[src/rtl/astro_mem_pkg.sv]
// Shared definitions for the frame-memory port arbiter.
// Provides requester index constants, the arbiter state enum and the
// per-requester command bundle used to mux onto the memory port.
package astro_mem_pkg;

    localparam int          NUM_REQ = 3;
    localparam int unsigned ADDR_W  = 7;
    localparam int unsigned DATA_W  = 32;
    localparam int unsigned ID_W    = 2;

    localparam logic [ID_W-1:0] REQ_TEMP = 2'd0;
    localparam logic [ID_W-1:0] REQ_WIND = 2'd1;
    localparam logic [ID_W-1:0] REQ_RES  = 2'd2;

    typedef enum logic [1:0] {
        IDLE,
        DRAIN,
        BUSY
    } arb_state_e;

    typedef struct packed {
        logic              rd_wr;
        logic [ADDR_W-1:0] row;
        logic [ADDR_W-1:0] col;
        logic              tem_win;
    } req_bundle_t;

endpackage

[src/rtl/read_tag_pipe.sv]
// Read tag pipe: an RD_LAT-deep shift register of {valid, id} that tracks
// which requester issued each in-flight memory read.
// Ports:
//   clk, rst_n          clock, asynchronous active-low reset
//   push, push_id       a read beat was issued this cycle, by requester push_id
//   head_valid, head_id entry whose read data is on the memory bus this cycle
//   empty               no read is in flight anywhere in the pipe
module read_tag_pipe
    import astro_mem_pkg::*;
#(
    parameter int unsigned RD_LAT = 2
) (
    input  logic            clk,
    input  logic            rst_n,
    input  logic            push,
    input  logic [ID_W-1:0] push_id,
    output logic            head_valid,
    output logic [ID_W-1:0] head_id,
    output logic            empty
);

    logic [RD_LAT-1:0]           valid_q;
    logic [RD_LAT-1:0][ID_W-1:0] id_q;

    always_ff @(posedge clk or negedge rst_n) begin
        if (!rst_n) begin
            valid_q <= '0;
            id_q    <= '0;
        end else begin
            valid_q[0] <= push;
            id_q[0]    <= push_id;
            for (int i = 1; i < int'(RD_LAT); i++) begin
                valid_q[i] <= valid_q[i-1];
                id_q[i]    <= id_q[i-1];
            end
        end
    end

    assign head_valid = valid_q[RD_LAT-1];
    assign head_id    = id_q[RD_LAT-1];
    assign empty      = ~|valid_q;

endmodule

[src/rtl/mem_port_arbiter.sv]
// Frame-memory port arbiter for the template reader (0), window reader (1)
// and NCC result writer (2). Grants one requester at a time with bounded
// bursts, drains in-flight reads before a write turnaround, routes read
// returns to their issuer and counts result writes per frame.
// Ports:
//   clk, rst_n            clock, asynchronous active-low reset
//   req, rd_wr_in         per-requester request and read(0)/write(1)
//   row_in, col_in        per-requester address
//   tem_win_in            per-requester address-format select
//   wdata_in              write data (requester 2 only)
//   gnt                   one-hot grant
//   rvalid, rdata         one-hot read-return strobe and broadcast data
//   mem_*                 memory-side command / read data
//   frame_done            one-cycle pulse after the last result write of a frame
module mem_port_arbiter
    import astro_mem_pkg::*;
#(
    parameter int unsigned RD_LAT         = 2,
    parameter int unsigned MAX_BURST      = 16,
    parameter int unsigned SETS_PER_FRAME = 150
) (
    input  logic                       clk,
    input  logic                       rst_n,
    input  logic [NUM_REQ-1:0]         req,
    input  logic [NUM_REQ-1:0]         rd_wr_in,
    input  logic [NUM_REQ-1:0][6:0]    row_in,
    input  logic [NUM_REQ-1:0][6:0]    col_in,
    input  logic [NUM_REQ-1:0]         tem_win_in,
    input  logic [DATA_W-1:0]          wdata_in,
    output logic [NUM_REQ-1:0]         gnt,
    output logic [NUM_REQ-1:0]         rvalid,
    output logic [DATA_W-1:0]          rdata,
    output logic                       mem_req,
    output logic                       mem_rd_wr,
    output logic [DATA_W-1:0]          mem_write_data,
    output logic [ADDR_W-1:0]          mem_row,
    output logic [ADDR_W-1:0]          mem_col,
    output logic                       mem_tem_win,
    input  logic [DATA_W-1:0]          mem_read_data,
    output logic                       frame_done
);

    localparam int unsigned BEAT_W = $clog2(MAX_BURST + 1);

    arb_state_e        state_q, state_d;
    logic [ID_W-1:0]   owner_q, owner_d;
    logic              rr_q, rr_d;          // 1: favour window on a 0/1 tie
    logic [BEAT_W-1:0] beat_cnt_q, beat_cnt_d;
    logic [7:0]        frame_cnt_q, frame_cnt_d;
    logic              frame_done_q, frame_done_d;

    logic              owner_req;
    logic              beat;
    logic              pipe_push;
    logic              pipe_empty;
    logic              head_valid;
    logic [ID_W-1:0]   head_id;
    logic [ID_W-1:0]   winner;
    req_bundle_t       owner_bundle;

    assign owner_req = req[owner_q];
    assign beat      = (state_q == BUSY) && owner_req;
    assign pipe_push = beat && !owner_bundle.rd_wr;

    always_comb begin
        owner_bundle = '0;
        for (int k = 0; k < NUM_REQ; k++) begin
            if (owner_q == ID_W'(k)) begin
                owner_bundle.rd_wr   = rd_wr_in[k];
                owner_bundle.row     = row_in[k];
                owner_bundle.col     = col_in[k];
                owner_bundle.tem_win = tem_win_in[k];
            end
        end
    end

    read_tag_pipe #(
        .RD_LAT(RD_LAT)
    ) u_read_tag_pipe (
        .clk       (clk),
        .rst_n     (rst_n),
        .push      (pipe_push),
        .push_id   (owner_q),
        .head_valid(head_valid),
        .head_id   (head_id),
        .empty     (pipe_empty)
    );

    // Arbitration and burst control
    always_comb begin
        state_d    = state_q;
        owner_d    = owner_q;
        rr_d       = rr_q;
        beat_cnt_d = beat_cnt_q;
        winner     = owner_q;
        unique case (state_q)
            IDLE: begin
                if (|req) begin
                    if (req[REQ_RES]) begin
                        winner = REQ_RES;
                    end else if (req[REQ_TEMP] && req[REQ_WIND]) begin
                        winner = rr_q ? REQ_WIND : REQ_TEMP;
                    end else if (req[REQ_TEMP]) begin
                        winner = REQ_TEMP;
                    end else begin
                        winner = REQ_WIND;
                    end
                    owner_d    = winner;
                    beat_cnt_d = '0;
                    if (winner != REQ_RES) begin
                        rr_d = (winner == REQ_TEMP);
                    end
                    // Write turnaround must wait for outstanding reads to return
                    state_d = (winner == REQ_RES && !pipe_empty) ? DRAIN : BUSY;
                end
            end
            DRAIN: begin
                if (pipe_empty) begin
                    state_d = BUSY;
                end
            end
            BUSY: begin
                if (!owner_req) begin
                    state_d    = IDLE;
                    beat_cnt_d = '0;
                end else if (beat_cnt_q == BEAT_W'(MAX_BURST - 1)) begin
                    state_d    = IDLE;
                    beat_cnt_d = '0;
                end else begin
                    beat_cnt_d = beat_cnt_q + BEAT_W'(1);
                end
            end
            default: state_d = IDLE;
        endcase
    end

    // Frame counter: a pulse frees the count so a same-cycle beat starts the next frame
    always_comb begin
        frame_cnt_d  = frame_cnt_q;
        frame_done_d = 1'b0;
        if (beat && owner_q == REQ_RES) begin
            if (frame_cnt_q == 8'(SETS_PER_FRAME - 1)) begin
                frame_cnt_d  = '0;
                frame_done_d = 1'b1;
            end else begin
                frame_cnt_d = frame_cnt_q + 8'd1;
            end
        end
    end

    always_ff @(posedge clk or negedge rst_n) begin
        if (!rst_n) begin
            state_q      <= IDLE;
            owner_q      <= REQ_TEMP;
            rr_q         <= 1'b0;
            beat_cnt_q   <= '0;
            frame_cnt_q  <= '0;
            frame_done_q <= 1'b0;
        end else begin
            state_q      <= state_d;
            owner_q      <= owner_d;
            rr_q         <= rr_d;
            beat_cnt_q   <= beat_cnt_d;
            frame_cnt_q  <= frame_cnt_d;
            frame_done_q <= frame_done_d;
        end
    end

    // Memory command and read-return outputs
    always_comb begin
        gnt            = '0;
        mem_req        = 1'b0;
        mem_rd_wr      = 1'b0;
        mem_write_data = '0;
        mem_row        = '0;
        mem_col        = '0;
        mem_tem_win    = 1'b0;
        if (state_q == BUSY) begin
            for (int k = 0; k < NUM_REQ; k++) begin
                gnt[k] = (owner_q == ID_W'(k));
            end
            mem_req        = owner_req;
            mem_rd_wr      = owner_bundle.rd_wr;
            mem_row        = owner_bundle.row;
            mem_col        = owner_bundle.col;
            mem_tem_win    = owner_bundle.tem_win;
            mem_write_data = (owner_q == REQ_RES) ? wdata_in : '0;
        end
    end

    always_comb begin
        rvalid = '0;
        rdata  = '0;
        if (head_valid) begin
            for (int k = 0; k < NUM_REQ; k++) begin
                rvalid[k] = (head_id == ID_W'(k));
            end
            rdata = mem_read_data;
        end
    end

    assign frame_done = frame_done_q;

endmodule

[config.mk]
export PLATFORM = ihp-sg13g2
export DESIGN_NAME = mem_port_arbiter
export DESIGN_NICKNAME = d
export VERILOG_FILES = /design/src/rtl/astro_mem_pkg.sv /design/src/rtl/read_tag_pipe.sv /design/src/rtl/mem_port_arbiter.sv
export SDC_FILE = /design/constraint.sdc
export NUM_CORES = 1
export LEC_CHECK = 0
export ABC_CLOCK_PERIOD_IN_PS = 1300
export BUFFER_PORTS_ARGS = -buffer_cell sg13g2_buf_1
export CELL_PAD_IN_SITES_DETAIL_PLACEMENT = 1
export CELL_PAD_IN_SITES_GLOBAL_PLACEMENT = 2
export CORE_ASPECT_RATIO = 1.4
export CORE_MARGIN = 25
export CORE_UTILIZATION = 21
export CTS_CLUSTER_SIZE = 7
export DETAILED_ROUTE_END_ITERATION = 10
export GPL_ROUTABILITY_DRIVEN = 0
export HOLD_SLACK_MARGIN = 0.1
export PLACE_DENSITY = 0.89
export SYNTH_ARGS = -nofsm -noshare
export SYNTH_HDL_FRONTEND = slang
export SYNTH_SLANG_ARGS = --single-unit
[constraint.sdc]
create_clock -name clk -period 1.3 [get_ports clk]
set_input_delay 0.26 -clock clk [delete_from_list [all_inputs] [get_ports clk]]
set_output_delay 0.26 -clock clk [all_outputs]
set_load 0.005 [all_outputs]
[ihp-sg13g2_excerpts/config.mk]
# Some lines of ihp-sg13g2/config.mk
# The design's config.mk overrides what is set with ?=.
export DONT_USE_CELLS += \
sg13g2_lgcp_1 \
sg13g2_sighold \
sg13g2_slgcp_1 \
sg13g2_dfrbp_2
export IO_PLACER_V ?= Metal2
export IO_PLACER_H ?= Metal3
export CORE_MARGIN ?= 17.5
export PLACE_DENSITY ?= 0.65
export MIN_ROUTING_LAYER    ?= Metal2
export MAX_ROUTING_LAYER    ?= Metal5
[ihp-sg13g2_excerpts/tech.lef]
# Some lines of ihp-sg13g2/lef/sg13g2_tech.lef
LAYER Metal1
  TYPE ROUTING ;
  DIRECTION HORIZONTAL ;
  PITCH 0.42 ;
  WIDTH 0.16 ;
END Metal1
LAYER Metal2
  TYPE ROUTING ;
  DIRECTION VERTICAL ;
  PITCH 0.48 ;
  WIDTH 0.20 ;
END Metal2
LAYER Metal3
  TYPE ROUTING ;
  DIRECTION HORIZONTAL ;
  PITCH 0.42 ;
  WIDTH 0.20 ;
END Metal3
LAYER Metal4
  TYPE ROUTING ;
  DIRECTION VERTICAL ;
  PITCH 0.48 ;
  WIDTH 0.20 ;
END Metal4
LAYER Metal5
  TYPE ROUTING ;
  DIRECTION HORIZONTAL ;
  PITCH 0.42 ;
  WIDTH 0.20 ;
END Metal5
# Some lines of ihp-sg13g2/lef/sg13g2_stdcell.lef
SITE CoreSite
  CLASS CORE ;
  SIZE 0.48 BY 3.78 ;
END CoreSite
[ihp-sg13g2_excerpts/setRC.tcl]
# Some lines of ihp-sg13g2/setRC.tcl
# kohm/um and pF/um, for estimates until the routed wires are extracted.
set_layer_rc -layer Metal2 -resistance 2.53519E-03 -capacitance 1.69121E-04
set_layer_rc -layer Metal3 -resistance 1.54329E-03 -capacitance 1.82832E-04
set_layer_rc -layer Metal4 -resistance 6.31424E-04 -capacitance 1.66454E-04
set_layer_rc -layer Metal5 -resistance 6.84051E-04 -capacitance 8.57431E-05
set_wire_rc -signal -resistance 2.07259E-03 -capacitance 1.73072E-04
set_wire_rc -clock -resistance 2.48603E-03 -capacitance 1.44812E-04
[ihp-sg13g2_excerpts/cells.lib]
/* Excerpt of the cell library that the flow read, with its values unchanged. Cells: for some kinds
   of gate, the type with the most total area after synthesis (run 1). It also covers part of the
   worst setup path after synthesis (run 1). Delay tables are given for some arcs of that path, cut
   to the rows and columns near its slews and loads. Where several tables fit an arc's edges, the
   slowest sets its delay; tables that set no delay on this path are left out. Everything else is
   left out. */
/* ihp-sg13g2/lib/sg13g2_stdcell_typ_1p20V_25C.lib */
library (sg13g2_stdcell_typ_1p20V_25C) {
  delay_model : table_lookup;
  capacitive_load_unit (1,pf);
  leakage_power_unit : "1pW";
  time_unit : "1ns";
  voltage_unit : "1V";
  nom_temperature : 25;
  nom_voltage : 1.2;
  operating_conditions (sg13g2_stdcell_typ_1p20V_25C) {
    process : 1;
    temperature : 25;
    voltage : 1.2;
  }
  lu_table_template (TIMING_DELAY_7x7ds1) {
    variable_1 : input_net_transition;
    variable_2 : total_output_net_capacitance;
  }
  cell (sg13g2_a22oi_1) {
    area : 10.8486;
    cell_leakage_power : 138.865;
    pin (Y) {
      direction : "output";
      function : "!((A1*A2)+(B1*B2))";
      max_capacitance : 0.3;
      timing () {
        related_pin : "B1";
        timing_sense : negative_unate;
        timing_type : combinational;
        when : "(A1 * !A2)";
        cell_rise (TIMING_DELAY_7x7ds1) {
          index_1 ("0.0186, 0.0966, 0.174");
          index_2 ("0.001, 0.0234, 0.039");
          values ( \
            "0.0570122, 0.189285, 0.279486", \
            "0.0875936, 0.225227, 0.315707", \
            "0.108453, 0.259634, 0.350844" \
          );
        }
      }
    }
    pin (A1) {
      direction : "input";
      capacitance : 0.00310361;
    }
    pin (A2) {
      direction : "input";
      capacitance : 0.00309569;
    }
    pin (B1) {
      direction : "input";
      capacitance : 0.00303787;
    }
    pin (B2) {
      direction : "input";
      capacitance : 0.00301539;
    }
  }
  cell (sg13g2_and2_1) {
    area : 9.072;
    cell_leakage_power : 137.61;
    pin (X) {
      direction : "output";
      function : "(A*B)";
      max_capacitance : 0.3;
    }
    pin (A) {
      direction : "input";
      capacitance : 0.00254256;
    }
    pin (B) {
      direction : "input";
      capacitance : 0.00253612;
    }
  }
  cell (sg13g2_buf_1) {
    area : 7.2576;
    pin (X) {
      direction : "output";
      function : "A";
      max_capacitance : 0.3;
      timing () {
        related_pin : "A";
        timing_sense : positive_unate;
        timing_type : combinational;
        cell_rise (TIMING_DELAY_7x7ds1) {
          index_1 ("0.0186, 0.0966");
          index_2 ("0.0234, 0.039, 0.0648, 0.108");
          values ( \
            "0.115315, 0.158891, 0.230819, 0.350969", \
            "0.149228, 0.192875, 0.26469, 0.385024" \
          );
        }
      }
    }
    pin (A) {
      direction : "input";
      capacitance : 0.00226339;
    }
  }
  cell (sg13g2_buf_8) {
    area : 23.5872;
    pin (X) {
      direction : "output";
      function : "A";
      max_capacitance : 2.4;
      timing () {
        related_pin : "A";
        timing_sense : positive_unate;
        timing_type : combinational;
        cell_rise (TIMING_DELAY_7x7ds1) {
          index_1 ("0.0186, 0.0966, 0.174");
          index_2 ("0.001, 0.1872");
          values ( \
            "0.0558704, 0.128711", \
            "0.0936785, 0.167695", \
            "0.118276, 0.194256" \
          );
        }
      }
    }
    pin (A) {
      direction : "input";
      capacitance : 0.00856578;
    }
  }
  cell (sg13g2_dfrbpq_1) {
    area : 48.9888;
    cell_leakage_power : 510.516;
    pin (Q) {
      direction : "output";
      function : "IQ";
      max_capacitance : 0.3;
      timing () {
        related_pin : "CLK";
        timing_sense : non_unate;
        timing_type : rising_edge;
        cell_rise (TIMING_DELAY_7x7ds1) {
          index_1 ("0.0186, 0.0966");
          index_2 ("0.001, 0.0234");
          values ( \
            "0.156312, 0.221556", \
            "0.193883, 0.259702" \
          );
        }
      }
    }
    pin (CLK) {
      direction : "input";
      capacitance : 0.00276968;
    }
    pin (D) {
      direction : "input";
      capacitance : 0.00141962;
    }
    pin (RESET_B) {
      direction : "input";
      capacitance : 0.00508666;
    }
    ff (IQ,IQN) {
      clear : "RESET_B'";
      clocked_on : "CLK";
      next_state : "D";
    }
  }
  cell (sg13g2_mux2_1) {
    area : 18.144;
    cell_leakage_power : 246.339;
    pin (X) {
      direction : "output";
      function : "(!S*A0)+(S*A1)";
      max_capacitance : 0.3;
      timing () {
        related_pin : "S";
        timing_sense : negative_unate;
        timing_type : combinational;
        when : "(A0 * !A1)";
        cell_fall (TIMING_DELAY_7x7ds1) {
          index_1 ("0.0966, 0.174, 0.3294, 0.6408");
          index_2 ("0.001, 0.0234, 0.039");
          values ( \
            "0.171992, 0.237997, 0.274246", \
            "0.193266, 0.259153, 0.295551", \
            "0.223782, 0.289763, 0.326061", \
            "0.268417, 0.334422, 0.370815" \
          );
        }
      }
    }
    pin (A0) {
      direction : "input";
      capacitance : 0.00278055;
    }
    pin (A1) {
      direction : "input";
      capacitance : 0.00288461;
    }
    pin (S) {
      direction : "input";
      capacitance : 0.00505031;
    }
  }
  cell (sg13g2_nor2_1) {
    area : 7.2576;
    cell_leakage_power : 82.9235;
    pin (Y) {
      direction : "output";
      function : "!(A+B)";
      max_capacitance : 0.3;
      timing () {
        related_pin : "B";
        timing_sense : negative_unate;
        timing_type : combinational;
        cell_fall (TIMING_DELAY_7x7ds1) {
          index_1 ("0.0186, 0.0966, 0.174");
          index_2 ("0.001, 0.0234");
          values ( \
            "0.0219387, 0.0737406", \
            "0.0431965, 0.119781", \
            "0.0545436, 0.154157" \
          );
        }
      }
    }
    pin (A) {
      direction : "input";
      capacitance : 0.00304068;
    }
    pin (B) {
      direction : "input";
      capacitance : 0.00291906;
    }
  }
}
* Use of the excerpt's cells after synthesis (run 1)
** Instances and area
- dfrbpq_1 :: count 25, total area 1224.7 sq um
- and2_1 :: count 69, total area 626.0 sq um
- mux2_1 :: count 18, total area 326.6 sq um
- a22oi_1 :: count 21, total area 227.8 sq um
- nor2_1 :: count 23, total area 166.9 sq um
- buf_8 :: count 3, total area 70.8 sq um
- buf_1 :: count 8, total area 58.1 sq um
- other types (22) :: count 89, total area 885.4 sq um
- all cells :: count 256, total area 3586.3 sq um

* Worst setup path after synthesis (run 1), arc by arc
OpenSTA, ideal clock, no wires.
** Launch
- Kind :: flip-flop to output port
- Launch clock arrival :: 0.0000 ns
** Arc by arc
- dfrbpq_1 :: timing arc CLK -> Q, edge in and out rise -> rise, slew at the input 0.0000 ns, load 0.0214 pF, cell delay 0.2065 ns, output arrival 0.2065 ns
- buf_8 :: timing arc A -> X, edge in and out rise -> rise, slew at the input 0.0952 ns, load 0.0454 pF, cell delay 0.1107 ns, output arrival 0.3172 ns
- buf_1 :: timing arc A -> X, edge in and out rise -> rise, slew at the input 0.0389 ns, load 0.0469 pF, cell delay 0.1896 ns, output arrival 0.5068 ns
- mux2_1 :: timing arc S -> X, edge in and out rise -> fall, slew at the input 0.1984 ns, load 0.0029 pF, cell delay 0.2036 ns, output arrival 0.7104 ns
- a22oi_1 :: timing arc B1 -> Y, edge in and out fall -> rise, slew at the input 0.0345 ns, load 0.0030 pF, cell delay 0.0751 ns, output arrival 0.7856 ns
- nor2_1 :: timing arc B -> Y, edge in and out rise -> fall, slew at the input 0.0699 ns, load 0.0050 pF, cell delay 0.0481 ns, output arrival 0.8336 ns
** End of the path
- Arrival :: 0.8336 ns
- Required time :: 1.0400 ns
- Slack :: 0.2064 ns

==> flow_summary.toml, run 1 <==
[power_and_ir_drop]
combinationalPowerShare_pct = 53.8
p_leak_uw = 0.665
intPower_uw = 2850
sw_frac_of_total_pct = 33.4
p_seq_share_pct = 35.0
ir_worst_vdd_v = 0.00804
clockPowerShare_pct = 11.2
power_density_nw_per_um2 = 782
p_sw_uw = 1430
power_uw = 4280

[worst_setup_path]
path_buf_inv = 3
endpoint_kind = "output port"
path_max_fanout = 7
r2r_end = "frame_cnt_q[7]"
slowest_delay_ns = 0.18
cp.required_ns = 1.04
cp-start-kind = "register"
ff2ff_setup_slack_ns = 0.11
timing.rr.start = "state_q[1]"
critPathSlowestCell = "dfrbpq_1"
critical_path.top_delay_family = "simple AND/OR/NAND/NOR gates"
arrival_ns = 0.97
cp_cell_sequence = "nand2b_2 -> nor2_2 -> buf_8 -> buf_2 -> and2_1 -> buf_1"
r2r_cells = 5
crit_type = "reg2out"

[cts]
clock-sinks = 25
clockBufferDepth = 2
cts_buffers = 5
cts_tree = "done"
clk_latency_ns = 0.14
cts_max_level = 2
clkSlewWorstSetupHoldPaths_ns = 0.03
root_buffer = "buf_8"
cts_hold_buffers = 0

[die]
tap_cells = 0
start_util_pct = 21.6
core_um2 = 16600
die_w_um = 160
placementRows = 40
chipHeight_um = 205
io_pins = 205
die-area_um2 = 32800

[synth]
synth-compound-area-share_pct = 11.1
synth_cell_types = 29
ys_ff_latch = 25
synth-simple-area-share_pct = 36.6
synth_comb_area_leader = "simple AND/OR/NAND/NOR gates"
synth_nets = 373
ys_seq_area_share_pct = 34.2
synth_area_um2 = 3590
postSynthCellCount = 256
synthMuxAreaShare_pct = 9.66
yosys_warnings = 1
synthXorXnorAreaFrac_pct = 2.02
synth_area_per_cell_um2 = 14.0

[global_route]
grt_overflow = 0
antenna_found_initial = 0
grt_pass1_wl_um = 21400
grt_max_degree = 9
grt_pass1_vias = 2656
gr-usage-all-layers_pct = 5.95

[placed_design]
hpwl_um = 13900
port_buffers = 204
pre_cts_slack_ns = 0.0389
dpl_cell_area_um2 = 5170

[routing]
drt_iter0_drc = 110
drtAntennaViolNets = 0
drt_first_pass_iters = 4
via_per_inst = 5.25
routed_wl_um = 15100
drt-wirelength-per-cell_um = 30.7
drc = 0
vias = 2589

[run_status]
status = "finished clean"

[run]
maxCapViolations = 0

[sta]
clock_skew_ns = 0.00226
setup_slack_ns = 0.0660
timing.fmax_mhz = 810
relSlewSlack_pct = 88.7
slew_viol_final = 0
period_share_pct = 94.9
finalSetupViolCount = 0
finalHoldViolCount = 0
rsz0062_at_grt = "true"
tns_ns = 0
fin_crit_ns = 1.23
drv_fanout = 0
worst_slew_pin_slew_ns = 0.282

[finish]
layout-drive-gt1-share_pct = 8.11
num-fill-cells = 1334
area.growth.synth_to_final_pct = 52.7
fin_area_um2 = 5480
diodes = 0
nets = 609

[hold_path]
hold_start = "u_read_tag_pipe.id_q[0]"
hold_class = "reg2reg"
min_to = "u_read_tag_pipe.head_id[0]"
hold_depth = 0
## sequential cells by signal (all words and copies together), names as in the netlist
signal	cells
frame_cnt_q	8
u_read_tag_pipe.valid_q	2
rr_q	1
u_read_tag_pipe.id_q	2
u_read_tag_pipe.head_id	2
frame_done	1
state_q	2
beat_cnt_q	5
owner_q	2
## cell type report
cell class                 count  area [um2]  share of cell area [%]
inverter                       8        45.4                   0.828
clock inverter                 3        16.3                   0.298
multi-input combinational    206        2140                    39.1
sequential                    25        1230                    22.4
clock buffer                   5         118                    2.15
timing repair buffer         246        1930                    35.2
## worst max path at each step
stage | cells past startpoint | slack (ns) | to | from
CTS | 6 | 0.0009 | mem_row[4] | owner_q[1]
global route | 6 | -0.02 | mem_write_data[2] | owner_q[1]
finish | 6 | 0.07 | mem_write_data[2] | state_q[0]
global placement | 7 | 0.11 | mem_row[4] | owner_q[1]
detailed placement | 5 | 0.04 | frame_cnt_q[7] | owner_q[1]
floorplan | 5 | 0.21 | mem_col[4] | owner_q[1]
## Yosys cell counts
cell,instances,share of area [%]
buf_8,3,2.0
and4_1,1,0.40
a21oi_1,5,1.3
nor4_1,2,0.61
and2_1,69,17
nand2b_1,7,1.8
nand2_1,6,1.2
or2_1,5,1.3
buf_4,1,0.40
buf_2,5,1.3
nor2b_1,6,1.5
nor2_2,1,0.30
inv_1,8,1.2
nand4_1,4,1.2
a21o_1,7,2.5
xor2_1,1,0.40
and3_1,6,2.1
nand3_1,5,1.3
or3_2,1,0.40
nor2_1,23,4.7
mux2_2,1,0.56
xnor2_1,4,1.6
dfrbpq_1,25,34
o21ai_1,4,1.0
buf_1,8,1.6
mux2_1,18,9.1
nor3_1,8,2.0
nor2b_2,1,0.35
a22oi_1,21,6.4
## per-layer routing
metal | vias up | wire [um] | GRT usage, %
Metal3 | 29 | 6720 | 9.12
Metal2 | 1203 | 8170 | 15.4
Metal4 | 0 | 218 | 0
Metal1 | 1357 | - | -
Metal5 | - | 0 | 0
## logic make-up after synthesis
group           count (synthesis)
buf+inv                        25
compound gates                 37
simple gates                  145
mux                            19
xor+xnor                        5
flops                          25
## repair_timing
item	4_1_cts	5_1_grt
cloned	0	0
endpoints found under the setup margin	27	40
setup buffers	0	6
pin swaps	0	2
gates resized for setup	11	22
## stage by stage
stage	hold slack, ns	cells	utilization (%)
3_3_place_gp	0.185	479	31.1
4_1_cts	0.194	487	32.1
3_5_place_dp	0.186	479	31.1
6_report	0.193	493	32.9
5_1_grt	0.196	493	32.9
2_1_floorplan	0.184	256	-
## power by group through the flow
stage               combinational (uW)  sequential (uW)  clock (uW)
floorplan                         1270             1470           0
global placement                  2060             1490           0
detailed placement                2130             1500           0
CTS                               2170             1500         496
global route                      2560             1520         526
finish                            2310             1500         480
## layout by cell type (no fill, tap or decap)
cell type	netlist	layout
nor2_1	23	23
buf_2	5	16
and2_1	69	69
mux2_2	1	1
o21ai_1	4	4
nand3_1	5	5
xnor2_1	4	4
xor2_1	1	1
nor2b_2	1	2
buf_4	1	4
buf_1	8	221
nand4_1	4	4
nor2_2	1	1
a21o_1	7	7
and4_1	1	1
nor3_1	8	8
or3_2	1	1
a22oi_1	21	21
nand2_1	6	5
inv_2	0	1
nand2b_2	0	1
nor2b_1	6	5
nand2b_1	7	6
nand2_2	0	1
or2_1	5	5
dfrbpq_1	25	23
and3_1	6	6
buf_8	3	10
mux2_1	18	18
a21oi_1	5	5
nor4_1	2	2
dfrbpq_2	0	2
inv_1	8	10
Note: power is estimated with default switching activity, not from simulation.
==> run 2, diff against run 1 <==
ABC_CLOCK_PERIOD_IN_PS = 1100   (was 1300)
CORE_UTILIZATION = 19   (was 21)
PLACE_DENSITY = 0.85   (was 0.89)
clock period = 1.1 ns   (was 1.3 ns; I/O delays follow)
==> flow_summary.toml, run 2 (same netlist as run 1, synthesis figures left out) <==
[run_status]
status = "finished with violations"
failed_checks = "setup timing"

[cts]
clockBufferDepth = 2
cts_buffers = 5
clock-sinks = 25
clk_latency_ns = 0.15
cts_hold_buffers = 0
clkSlewWorstSetupHoldPaths_ns = 0.03
root_buffer = "buf_8"
cts_max_level = 2
cts_tree = "done"

[finish]
finalNonFillerCells = 508
final_common_cell = "buf_1"
area.growth.synth_to_final_pct = 64.4
final_cell_mix = "buf_1, and2_1, buf_2"
reg.largest.list = "frame_cnt_q x8, beat_cnt_q x5"
nets = 624
largest_register = "frame_cnt_q"
final_core_util_pct = 32.1
layout-drive-gt1-share_pct = 18.3
fin_area_um2 = 5900
diodes = 0
largest_reg_flops = 8

[global_route]
antenna_found_initial = 0
grt_max_degree = 9
gr-usage-all-layers_pct = 5.81
grt_pass1_vias = 2729
grt_overflow = 0
grt_pass1_wl_um = 22400

[hold_path]
hold_class = "reg2reg"

[worst_setup_path]
crit_type = "reg2out"
path_max_fanout = 7
arrival_ns = 0.97
endpoint_kind = "output port"
cp.required_ns = 0.88
cp-start-kind = "register"

[placed_design]
port_buffers = 204
placed_cells = 486
dpl_cell_area_um2 = 5370
hpwl_um = 13900

[sta]
period_share_pct = 108
timing.fmax_mhz = 839
finalHoldViolCount = 0
slew_viol_final = 0
rsz0062_at_grt = "true"
relSlewSlack_pct = 92.2
worst_slew_pin_slew_ns = 0.195
clock_skew_ns = 0.00302
drv_fanout = 0
setup_slack_ns = -0.0923
holdWs_ns = 0.194
finalSetupViolCount = 49
fin_crit_ns = 1.19

[routing]
routed_wl_um = 15800
drc = 0
via_per_inst = 5.12
drt_first_pass_iters = 4
drt-wirelength-per-cell_um = 31.1
drtAntennaViolNets = 0
vias = 2603
drt_iter0_drc = 98

[die]
tap_cells = 0
io_pins = 205
chipHeight_um = 213
die_w_um = 166
die-area_um2 = 35300
placementRows = 42
core_um2 = 18400
start_util_pct = 19.5

[run]
maxCapViolations = 0

[power_and_ir_drop]
ir_worst_vdd_v = 0.00934
p_leak_uw = 0.754
power_density_nw_per_um2 = 955
-- run 2: cell types whose count changed in the layout (fill, tap and decap cells not counted), sizes merged --
cell,before,now
buf,251,266
-- run 2: area by class of cell --
class	instances	area (um2)
Multi-Input combinational cell	206	2150
Clock inverter	3	16.3
Clock buffer	5	118
Fill cell	1455	12500
Timing Repair Buffer	261	2340
Sequential cell	25	1230
Inverter	8	43.5
-- run 2: per-layer routing --
layer / vias up / global-route usage, % / routed length (um)
Metal1: 1387 / - / -
Metal2: 1196 / 14.9 / 8520
Metal3: 20 / 9.01 / 7150
Metal4: 0 / 0 / 112
Metal5: - / 0 / 0
-- run 2: path summary, 6_finish.rpt --
kind                                         startpoint                    endpoint  slack, ns  depth (start not counted)
worst min-delay path            u_read_tag_pipe.id_q[0]  u_read_tag_pipe.head_id[0]       0.19                          0
worst min register to register  u_read_tag_pipe.id_q[0]  u_read_tag_pipe.head_id[0]       0.19                          0
max in group asynchronous                         rst_n                  owner_q[1]       0.45                          3
min in group asynchronous                         rst_n                        rr_q       0.37                          1
worst max-delay path                         owner_q[1]                  mem_col[5]      -0.09                          7
worst max register to register               owner_q[1]               beat_cnt_q[3]      -0.07                          8
-- run 2: where the power goes --
| part | total [uW] | switching [uW] | internal (uW) |
|---|---|---|---|
| Sequential | 1790 | 167 | 1620 |
| Combinational | 3260 | 1450 | 1810 |
| Clock | 579 | 234 | 344 |
-- run 2: metrics by stage --
| step | setup WS (ns) | total power [uW] | setup TNS, ns |
|---|---|---|---|
| floorplan | 0.0464 | 3240 | 0 |
| global placement | 0.0383 | 4440 | 0 |
| detailed placement | 0.0156 | 4530 | 0 |
| CTS | -0.0782 | 5500 | -2.14 |
| global route | -0.163 | 6020 | -6.19 |
| finish | -0.0923 | 5630 | -2.82 |
-- run 2: timing repair --
| action | in CTS | in global routing |
|---|---|---|
| cloned | 0 | 0 |
| setup endpoints to repair | 50 | 75 |
| resized for setup | 57 | 20 |
| pin swaps | 17 | 34 |
| setup buffers | 15 | 4 |
-- run 2: worst max-delay path: stages (launching register included) --
cell and delay [ns]:
dfrbpq_2 0.22, buf_2 0.10, nor2b_2 0.09, buf_8 0.11, buf_16 0.07, a22oi_1 0.07
nor2_1 0.08, buf_2 0.10
==> run 3, diff against run 2 <==
ABC_CLOCK_PERIOD_IN_PS = unset   (was 1100)
CELL_PAD_IN_SITES_DETAIL_PLACEMENT = 0   (was 1)
CELL_PAD_IN_SITES_GLOBAL_PLACEMENT = 1   (was 2)
CORE_UTILIZATION = 25   (was 19)
CTS_CLUSTER_DIAMETER = 50   (was unset)
==> flow_summary.toml, run 3 (same netlist as run 1, synthesis figures left out) <==
[run_status]
status = "finished with violations"
failed_checks = "setup timing"

[power_and_ir_drop]
clockPowerShare_pct = 10.7
p_sw_uw = 1780
power_density_nw_per_um2 = 938
power_uw = 5480
intPower_uw = 3700
p_leak_uw = 0.548
ir_worst_vdd_v = 0.0113
combinationalPowerShare_pct = 56.8
sw_frac_of_total_pct = 32.4
p_seq_share_pct = 32.5

[cts]
cts_buffers = 5
cts_tree = "done"
root_buffer = "buf_8"
cts_max_level = 2
clk_latency_ns = 0.15
clkSlewWorstSetupHoldPaths_ns = 0.03
cts_hold_buffers = 0
clockBufferDepth = 2
clock-sinks = 25

[die]
placementRows = 37
start_util_pct = 25.6
die_w_um = 151
tap_cells = 0
chipHeight_um = 192
die-area_um2 = 29000
core_um2 = 14000
io_pins = 205

[placed_design]
hpwl_um = 12300
pre_cts_slack_ns = -0.0116
placed_cells = 484
dpl_cell_area_um2 = 5290
port_buffers = 204

[sta]
rsz0062_at_grt = "true"
clock_skew_ns = 0.00300
slew_viol_final = 0
setup_slack_ns = -0.0924
worst_slew_pin_slew_ns = 0.201
timing.fmax_mhz = 839
finalHoldViolCount = 0
period_share_pct = 108
drv_fanout = 0
fin_crit_ns = 1.19
finalSetupViolCount = 54
relSlewSlack_pct = 92.0

[finish]
largest_register = "frame_cnt_q"
finalNonFillerCells = 512
diodes = 0
largest_reg_flops = 8
final_cell_mix = "buf_1, and2_1, buf_2"
final_common_cell = "buf_1"
layout-drive-gt1-share_pct = 17.0
nets = 628
reg.largest.list = "frame_cnt_q x8, beat_cnt_q x5"
fin_area_um2 = 5840
area.growth.synth_to_final_pct = 62.9

[worst_setup_path]
cp-start-kind = "register"
cp.required_ns = 0.88
path_max_fanout = 8
crit_type = "reg2out"
arrival_ns = 0.97
endpoint_kind = "output port"

[global_route]
grt_max_degree = 9
grt_pass1_vias = 2668
grt_overflow = 0
antenna_found_initial = 0
grt_pass1_wl_um = 20400
gr-usage-all-layers_pct = 6.45

[routing]
vias = 2614
via_per_inst = 5.11
routed_wl_um = 14200
drc = 0
drt_iter0_drc = 113
drtAntennaViolNets = 0
drt-wirelength-per-cell_um = 27.6
drt_first_pass_iters = 4

[hold_path]
hold_class = "reg2reg"

[run]
maxCapViolations = 0
==> run 3: cell types whose count changed in the layout (fill, tap and decap cells not counted), moves of 2 or more <==
cell,change
buf_1,+15
buf_2,-8
buf_16,-3
buf_4,-3
buf_8,+3
dfrbpq_1,-2
dfrbpq_2,+2
==> run 3: metal layers <==
metal / track usage, % / up-vias / routed length, um / part of all wire [%]
Metal3: 10.5 / 56 / 6610 / 47
Metal5: 0 / - / 0 / 0
Metal2: 16.0 / 1163 / 7240 / 51
Metal4: 0 / 0 / 303 / 2.1
Metal1: - / 1395 / - / -
==> run 3: layout make-up <==
| class | instances | area [um2] |
|---|---|---|
| fillers | 900 | 8190 |
| multi-input cells | 206 | 2160 |
| flip-flops and latches | 25 | 1230 |
| inverters | 8 | 45.4 |
| repair buffers | 265 | 2260 |
| clock buffers | 5 | 118 |
| clock inverters | 3 | 16.3 |
==> run 3: per-stage QoR <==
step                setup TNS [ns]  util (%)  hold slack [ns]
floorplan                        0         -            0.184
CTS                          -3.21      41.2            0.197
global placement                 0      37.7            0.188
finish                       -2.79      41.6            0.197
detailed placement         -0.0233      37.7            0.186
global route                 -5.99      41.6            0.203
==> run 3: power groups by stage <==
| stage | Combinational [uW] | Clock (uW) | Sequential [uW] |
|---|---|---|---|
| floorplan | 1500 | 0 | 1740 |
| global placement | 2530 | 0 | 1770 |
| detailed placement | 2570 | 0 | 1780 |
| CTS | 3060 | 602 | 1780 |
| global route | 3410 | 634 | 1810 |
| finish | 3110 | 585 | 1780 |
==> run 3: final timing paths <==
check,start,endpoint,slack (ns),cells past startpoint
hold reg to reg,u_read_tag_pipe.id_q[0],u_read_tag_pipe.head_id[0],0.20,0
setup / recovery,state_q[0],mem_write_data[0],-0.09,7
max in group asynchronous,rst_n,owner_q[1],0.48,2
hold / removal,u_read_tag_pipe.id_q[0],u_read_tag_pipe.head_id[0],0.20,0
setup reg to reg,owner_q[1],frame_cnt_q[7],-0.06,8
min in group asynchronous,rst_n,u_read_tag_pipe.valid_q[1],0.40,1
==> run 3: worst max-delay path: stages, from the launching register on <==
cell      delay [ns]
dfrbpq_2        0.19
nand2b_1        0.11
nor2_2          0.13
buf_8           0.11
buf_16          0.07
buf_16          0.06
and2_1          0.08
buf_2           0.08
==> run 3: what timing repair did <==
item                                    in CTS  in global routing
endpoints found under the setup margin      58                 76
pin swaps                                   23                 13
setup buffers                               19                  7
resized for setup                           53                 18
